File: config.mk
export PLATFORM = ihp-sg13g2
export DESIGN_NAME = expr_seq_ctrl
export DESIGN_NICKNAME = d
export VERILOG_FILES = /design/src/rtl/expr_pkg.sv /design/src/rtl/expr_char_class.sv /design/src/rtl/expr_seq_ctrl.sv
export SDC_FILE = /design/constraint.sdc
export NUM_CORES = 1
export LEC_CHECK = 0
export CAP_MARGIN = 10
export CORE_MARGIN = 35
export CORE_UTILIZATION = 55
export CTS_CLUSTER_SIZE = 7
export DETAILED_ROUTE_END_ITERATION = 6
export DONT_BUFFER_PORTS = 1
export PLACE_DENSITY_LB_ADDON = 0.2
export SLEW_MARGIN = 20
export SYNTH_ARGS = -nofsm -noshare
export SYNTH_HDL_FRONTEND = slang
export SYNTH_SLANG_ARGS = --single-unit
File: constraint.sdc
create_clock -name clk -period 6.8 [get_ports clk]
set_input_delay 1.02 -clock clk [delete_from_list [all_inputs] [get_ports clk]]
set_output_delay 1.02 -clock clk [all_outputs]
set_load 0.005 [all_outputs]
File: src/rtl/expr_pkg.sv
// Shared definitions for the expression sequencer.
//   state_t      : sequencer states (2-bit encoding)
//   CH_*         : ASCII codes of the characters the grammar cares about
//   char_class_t : classification of one input character
// Optional feature macro used by the top: EXPR_SUB_EN (binary "-" operator).
package expr_pkg;

  typedef enum logic [1:0] {
    EXP_DIGIT = 2'd0,
    EXP_OP    = 2'd1,
    ERR       = 2'd2,
    DONE      = 2'd3
  } state_t;

  localparam logic [7:0] CH_0     = 8'h30;
  localparam logic [7:0] CH_9     = 8'h39;
  localparam logic [7:0] CH_PLUS  = 8'h2B;
  localparam logic [7:0] CH_MUL   = 8'h2A;
  localparam logic [7:0] CH_EQ    = 8'h3D;
  localparam logic [7:0] CH_MINUS = 8'h2D;

  typedef enum logic [2:0] {
    CL_DIGIT = 3'd0,
    CL_PLUS  = 3'd1,
    CL_MUL   = 3'd2,
    CL_EQ    = 3'd3,
    CL_MINUS = 3'd4,
    CL_ILL   = 3'd5
  } char_class_t;

endpackage

File: src/rtl/expr_char_class.sv
// Combinational character classifier for the expression sequencer.
// Ports:
//   ch    in  8  ASCII character
//   cls   out    character class (char_class_t)
//   digit out 4  numeric value when cls == CL_DIGIT, otherwise 0
// "-" is always reported as CL_MINUS; whether it is legal is decided by the
// top level (EXPR_SUB_EN).
module expr_char_class
  import expr_pkg::*;
(
  input  logic [7:0]  ch,
  output char_class_t cls,
  output logic [3:0]  digit
);

  always_comb begin
    cls   = CL_ILL;
    digit = 4'd0;
    if (ch >= CH_0 && ch <= CH_9) begin
      cls   = CL_DIGIT;
      // '0'..'9' are 0x30..0x39, so the low nibble is the value.
      digit = ch[3:0];
    end else begin
      case (ch)
        CH_PLUS:  cls = CL_PLUS;
        CH_MUL:   cls = CL_MUL;
        CH_EQ:    cls = CL_EQ;
        CH_MINUS: cls = CL_MINUS;
        default:  cls = CL_ILL;
      endcase
    end
  end

endmodule

File: src/rtl/expr_seq_ctrl.sv
// Expression sequencer: consumes an ASCII stream of the form
// digit (op digit)* "=" and evaluates it with "*" binding tighter than "+".
// All arithmetic wraps modulo 2^W.
// Ports:
//   clk        in  1  clock
//   clr        in  1  synchronous active-high reset
//   in_valid   in  1  in_char is valid
//   in_char    in  8  ASCII character
//   in_ready   out 1  character accepted this cycle (state != DONE)
//   res_valid  out 1  result/err valid
//   res_ready  in  1  consumer takes the result
//   result     out W  expression value, 0 when err=1
//   err        out 1  malformed or over-long expression
// Optional feature: define EXPR_SUB_EN to accept "-" as a binary operator
// (two's complement result). Without it "-" is an illegal character.
module expr_seq_ctrl
  import expr_pkg::*;
#(
  parameter int W       = 16,
  parameter int MAX_LEN = 32
) (
  input  logic         clk,
  input  logic         clr,
  input  logic         in_valid,
  input  logic [7:0]   in_char,
  output logic         in_ready,
  output logic         res_valid,
  input  logic         res_ready,
  output logic [W-1:0] result,
  output logic         err
);

  localparam int LEN_W = $clog2(MAX_LEN + 1);

  state_t           state;
  logic [W-1:0]     sum;
  logic [W-1:0]     term;
  logic             mul_pend;
  logic [LEN_W-1:0] len;
`ifdef EXPR_SUB_EN
  logic             neg;
`endif

  char_class_t  cls;
  logic [3:0]   digit;
  logic [W-1:0] dval;
  logic         too_long;

  expr_char_class u_class (
    .ch    (in_char),
    .cls   (cls),
    .digit (digit)
  );

  assign dval     = W'(digit);
  assign in_ready = (state != DONE);
  // len already holds MAX_LEN chars, so the one being accepted is one too many.
  assign too_long = (len == LEN_W'(MAX_LEN));

  // Value loaded into term when a digit starts a new product.
  function automatic logic [W-1:0] first_factor(input logic [W-1:0] d,
                                                input logic          is_neg);
    first_factor = is_neg ? ('0 - d) : d;
  endfunction

  always_ff @(posedge clk) begin
    if (clr) begin
      state     <= EXP_DIGIT;
      sum       <= '0;
      term      <= '0;
      mul_pend  <= 1'b0;
      len       <= '0;
      result    <= '0;
      err       <= 1'b0;
      res_valid <= 1'b0;
`ifdef EXPR_SUB_EN
      neg       <= 1'b0;
`endif
    end else if (state == DONE) begin
      // Result is held until the consumer takes it; no char is accepted here.
      if (res_ready) begin
        sum       <= '0;
        term      <= '0;
        mul_pend  <= 1'b0;
        len       <= '0;
        res_valid <= 1'b0;
`ifdef EXPR_SUB_EN
        neg       <= 1'b0;
`endif
        state     <= EXP_DIGIT;
      end
    end else if (in_valid) begin
      // Saturates at MAX_LEN: anything beyond is already an error.
      if (!too_long) len <= len + 1'b1;

      if (too_long) begin
        if (cls == CL_EQ) begin
          state     <= DONE;
          err       <= 1'b1;
          result    <= '0;
          res_valid <= 1'b1;
        end else begin
          state <= ERR;
        end
      end else begin
        case (state)
          EXP_DIGIT: begin
            case (cls)
              CL_DIGIT: begin
`ifdef EXPR_SUB_EN
                term <= mul_pend ? term * dval : first_factor(dval, neg);
`else
                term <= mul_pend ? term * dval : first_factor(dval, 1'b0);
`endif
                state <= EXP_OP;
              end
              CL_EQ: begin
                // Empty expression or trailing operator.
                state     <= DONE;
                err       <= 1'b1;
                result    <= '0;
                res_valid <= 1'b1;
              end
              default: state <= ERR;
            endcase
          end
          EXP_OP: begin
            case (cls)
              CL_PLUS: begin
                sum      <= sum + term;
                mul_pend <= 1'b0;
`ifdef EXPR_SUB_EN
                neg      <= 1'b0;
`endif
                state    <= EXP_DIGIT;
              end
              CL_MUL: begin
                mul_pend <= 1'b1;
                state    <= EXP_DIGIT;
              end
`ifdef EXPR_SUB_EN
              CL_MINUS: begin
                // The sign rides on term, so a following "*" keeps it.
                sum      <= sum + term;
                mul_pend <= 1'b0;
                neg      <= 1'b1;
                state    <= EXP_DIGIT;
              end
`endif
              CL_EQ: begin
                result    <= sum + term;
                err       <= 1'b0;
                res_valid <= 1'b1;
                state     <= DONE;
              end
              default: state <= ERR;
            endcase
          end
          ERR: begin
            if (cls == CL_EQ) begin
              state     <= DONE;
              err       <= 1'b1;
              result    <= '0;
              res_valid <= 1'b1;
            end
          end
          default: state <= state;
        endcase
      end
    end
  end

endmodule

Word level (Yosys, flattened, before mapping) --
Index checks and enable logic that the tools add are counted.
Storage, ports and cells: flip-flop bits (word level) 59, input bits 12, output and inout bits 19
Operators by class: $add $sub $neg 2, $mul 1, magnitude comparators 2, equal/unequal tests 16, mux-type cells 47, bitwise logic cells 1, reductions and logical operators 22
Operators by type and width (number):
- $mux W16 | 15
- $eq A8 B6 Y1 const B | 4
- $pmux W16 S2 | 1
- $mux W6 | 4
- $add A16 B16 Y16 | 1
- $mul A16 B4 Y16 | 1
- $reduce_and A5 Y1 | 3
- $mux W1 | 14
- $pmux W3 S4 | 1
- $mux W2 | 5
- $reduce_bool A2 Y1 | 5
- $reduce_bool A3 Y1 | 3
- $ge A8 B6 Y1 const B | 1
- $le A8 B6 Y1 const B | 1
- $pmux W2 S2 | 2
- $reduce_and A4 Y1 | 2
- $add A6 B1 Y6 const B | 1
- $eq A3 B2 Y1 const B | 2
- $eq A6 B6 Y1 const B | 1
- $pmux W2 S3 | 1
- $reduce_and A3 Y1 | 2
- $reduce_bool A5 Y1 | 1
- $eq A2 B2 Y1 const B | 2
- $mux W4 | 1
- 14 further kinds | 17

Longest topological paths before layout --
depth after elaboration 10, gate-level depth with buffers 17, depth with buffers taken out 13

By module --
From an unflattened synthesis, not the netlist that was laid out.
Unflattened totals: cells, all modules 799, area total of the unflattened synthesis 10328.0 µm²
By module, submodules not included:
- expr_seq_ctrl | instances 1, cells each 770, area each 10057.7 µm²
- expr_char_class | instances 1, cells each 29, area each 270.3 µm²

Least setup slack after synthesis --
OpenSTA, ideal clock, no wires.
path type in2reg, from in in_char[2], to reg term[13], setup time 125 ps, arrival time 2939 ps, data required time 6675 ps, slack 3736 ps, stages 15, buffers on the path 2, cell sequence buf_4 > a22oi_1 > buf_1 > mux2_1 > a221oi_1 > xor2_1 > nor2_1 > or2_1 > a21o_1 > a22oi_1 > nor4_2 > o21ai_1 > a221oi_1 > a21o_1 > nand3_1
Between the ends: cells in the longest elaborated chain, start to end 10
Ends and longest elaborated chain:
- start: declaration | RTL line expr_seq_ctrl.sv:25 | input logic [7:0] in_char,
- $ge A8 B6 Y1 or $le A8 B6 Y1 (tied branches) | RTL line expr_char_class.sv:19 | if (ch >= CH_0 && ch <= CH_9) begin
- $logic_and A1 B1 Y1 | RTL line expr_char_class.sv:19
- $mux W4 | RTL line expr_char_class.sv:19
- $mul A16 B4 Y16 | RTL line expr_seq_ctrl.sv:113 | term <= mul_pend ? term * dval : first_factor(dval, 1'b0);
- $mux W16 | RTL line expr_seq_ctrl.sv:113
- $mux W16 | RTL line expr_seq_ctrl.sv:108 | case (cls)
- $mux W16 | RTL line expr_seq_ctrl.sv:106 | case (state)
- $mux W16 | RTL line expr_seq_ctrl.sv:96 | if (too_long) begin
- $mux W16 | RTL line expr_seq_ctrl.sv:92 | end else if (in_valid) begin
- $mux W16 | RTL line expr_seq_ctrl.sv:79 | end else if (state == DONE) begin
- end signal: assignment | RTL line expr_seq_ctrl.sv:113
- end: declaration | RTL line expr_seq_ctrl.sv:37 | logic [W-1:0] term;
Parallel ways exist; a longest one is shown, timed or not. The select of a mux whose other input is x is not followed. A chain may end at the register's enable or synchronous reset.

Worst setup path after layout --
from in in_char[6], to reg term[13]
Same word-level chain as after synthesis.

==> summary.md <==
| Metric | Value |
|---|---|
| Max Cap Viol | 0 |
| Cts repair resizes | 0 |
| TritonCTS buffer count | 17 |
| Endpoints failing setup | 0 |
| Crit-path leading delay family | simple AND/OR/NAND/NOR gates |
| # Post-CTS Setup Buffers | 0 |
| Drt total wl | 21500 µm |
| CTS sink count | 59 |
| Initial antenna violation count | 0 |
| Power Density | ~73 nW/µm² |
| Hold Crit Start | sum[14]$_SDFFE_PP0P_ |
| Share of layout cells above drive strength 1 | approximately 2.9% |
| FF+latch area | 2890 µm² |
| CP max FO | 7 |
| Maximum vdd drop | between 0.9 and 1 mV |
| Fin crit share | 47.4% |
| Synthesis-to-finish area growth | 5.13% |
| 1st-iter DRT viols | slightly below 500 |
| CTS clk-pin slew, worst paths | roughly 30 ps |
| GRT Total Usage | 6.55% |
| Max Clk Rate | around 310 MHz |
| HPWL Detailed | between 15000 and 20000 µm |
| Num ports | 31 |
| Max-fanout violation count | 1 |
| Synth unique cells | 36 |
| Violated checks | max-fanout violations |
| Tmin final | 3220 ps |
| First-pass GRT wire length | 33100 µm |
| Mapped cell area | around 10000 µm² |
| # port buffers | 0 |
| TNS Setup | 0 ps |
| WHS Path Cells | 2 |
| CP Cell Sequence | or2_1 -> nor3_2 -> buf_1 -> nand2_1 -> nor2_1 -> a21oi_1 -> a21o_1 -> a221oi_1 -> nor4_1 -> nor4_2 -> o21ai_1 -> a221oi_1 -> a21o_1 -> nand3_1 |
| RSZ-0062 raised after global routing | false |
| CP max-delay cell | nor4_2 |
| Global route overflow | 0 |
| Register area share after synthesis | 28.4% |
| Fin. Hold Viols | 0 |
| CTS H-tree lvls | 4 |
| Max_slew headroom | around four fifths |
| DRT Pass-1 Iters | 5 |
| Routed Antenna Nets | 0 |
| Final nets | 884 |
| Commonest non-fill, non-tap cell in the layout | nor2_1 |
| Mean Syn Cell Area | between 10 and 15 µm² |
| Routed len/inst | 24.6 µm |
| Critical Path Sink Type | register |
| Commonest non-fill, non-tap cells in the layout | nor2_1, nand2_1, o21ai_1 |
| # fillers | 1022 |
| Post-route clock skew | around 9.8 ps |
| Gate Count Post-Synth | approximately 830 |
| Final slew viol count | 0 |
| Crit path kind | primary input to register |
| Via-to-Cell Ratio | 6.59 |
| Tapcell Cnt | 0 |
| PnR worst setup slack | around 3600 ps |
| DR vias | 5766 |
| Largest net degree at the start of global routing | 55 |
| Initial core utilization | 56.7% |
| Area of the multi-input gates | around 6500 µm² |
| Worst r2r path cells | 14 |
| Synth Register Bits | 59 |
| Diodes inserted | 0 |
| Critical Path AT | 3430 ps |
| Critical Path Source | in_char[6] |
| Min-Delay Path Class | register to register |
| Root buffer cell | buf_4 |
| Status | finished with violations |
| # hold bufs at CTS | 0 |
| Dpl ws | ~3300 ps |
| Clock latency on the worst-skew pair | 330 ps |
| Core Footprint | about 18000 µm² |
| GP Congestion | about 0.52 |
| Row cnt | 35 |
| CTS tree | done |
| Worst r2r src | term[0]$_SDFFE_PP0P_ |
| Hold EP | sum[14]$_SDFFE_PP0P_ |
| Worst hold margin | 301 ps |
| Vias in the first global route | 5331 |
| Die H | 206 µm |
| Startpoint types | primary input |
| Die Area | 42500 µm² |
| Worst r2r dst | term[13]$_SDFFE_PP0P_ |
| Residual DRC count | 0 |
| Die X | ~200 µm |
| Clk buf depth | 2 |
| Slowest stage delay, CP | 330 ps |
| WP buf/inv | 1 |
| CP Data Required Time | 7010 ps |
| Synth warn | 1 |
| Static Leak | 488 nW |
| Slew @ Worst Pin | 539 ps |
| R2R Setup Slk | 4070 ps |
==> registers in the layout, summed over array words and instances, names as in the netlist <==
| register | cells |
|---|---|
| result | 16 |
| mul_pend | 1 |
| state | 2 |
| len | 6 |
| term | 16 |
| err | 1 |
| sum | 16 |
| res_valid | 1 |
==> worst max-delay path by stage <==
stage,end,slack [ps],depth (start not counted)
finish,term[13]$_SDFFE_PP0P_,3580,14
global route,term[13]$_SDFFE_PP0P_,3470,14
CTS,term[14]$_SDFFE_PP0P_,3660,14
detailed placement,term[13]$_SDFFE_PP0P_,3310,14
global placement,term[13]$_SDFFE_PP0P_,3430,14
floorplan,term[13]$_SDFFE_PP0P_,3740,15
==> cell type report <==
cell class	count	area share [%]
Multi-Input combinational cell	661	60.5
Tie cell	59	4.00
Timing Repair Buffer	46	3.12
Inverter	28	1.42
Clock buffer	17	3.66
Sequential cell	59	27.0
Clock inverter	5	0.254
==> cell families (layout without fill, tap and decap cells) <==
logic type	after synthesis	in the layout	share of synthesized area [%]
buffers and inverters	108	96	7.89
flip-flops	59	59	28.4
AND/OR/NAND/NOR	376	376	32.0
AO/OA/AOI/OAI	203	203	19.8
other	1	59	0.0713
XOR/XNOR	77	77	11.0
multiplexers	5	5	0.891
==> power breakdown <==
group | internal, mW | switching [mW]
clock network | 0.179 | 0.112
registers | 0.471 | 0.00153
logic | 0.00552 | 0.0133
total | 0.656 | 0.126
==> layer usage <==
| layer | GRT usage, % | routed length [µm] | vias to the layer above |
|---|---|---|---|
| Metal1 | - | - | 2907 |
| Metal5 | 0 | 12 | - |
| Metal4 | 0 | 934 | 2 |
| Metal2 | 16.2 | 10800 | 2641 |
| Metal3 | 10.6 | 9740 | 216 |
==> cells in the mapped netlist <==
master / instances / area [µm²]
a21o_1: 10 / 127
a21oi_1: 62 / 562
a221oi_1: 8 / 116
a22oi_1: 54 / 586
and2_1: 25 / 227
and3_1: 4 / 50.8
and3_2: 1 / 12.7
and4_1: 1 / 14.5
buf_1: 66 / 479
buf_2: 9 / 81.6
buf_4: 3 / 43.5
buf_8: 2 / 47.2
dfrbpq_1: 59 / 2890
inv_1: 28 / 152
mux2_1: 5 / 90.7
nand2_1: 79 / 573
nand2_2: 1 / 10.9
nand2b_1: 28 / 254
nand2b_2: 1 / 14.5
nand3_1: 32 / 290
nand3b_1: 9 / 114
nand4_1: 12 / 131
nor2_1: 102 / 740
nor2_2: 2 / 21.8
nor2b_1: 9 / 81.6
nor3_1: 34 / 308
nor3_2: 2 / 32.7
nor4_1: 11 / 120
nor4_2: 1 / 21.8
o21ai_1: 69 / 626
or2_1: 13 / 118
or3_1: 7 / 88.9
or4_1: 2 / 29.0
tiehi: 1 / 7.26
xnor2_1: 49 / 711
xor2_1: 28 / 406
==> tightest hold or removal path: cells and delay by family, from the launching register on <==
| kind | cells | cell delay, ps |
|---|---|---|
| AOI/OAI and AO/OA | 2 | 90 |
| DFF | 1 | 180 |
==> stage by stage <==
step	total power, mW	instance area (µm²)	utilization, %	instances
final	0.783	10700	59.6	875
after global routing	0.807	10700	59.6	875
after CTS	0.787	10700	59.6	875
after floorplan	0.499	10600	-	887
after detailed placement	0.495	10300	57.2	853
after global placement	0.495	10300	57.2	853
Note: power is estimated with default switching activity, not from simulation.
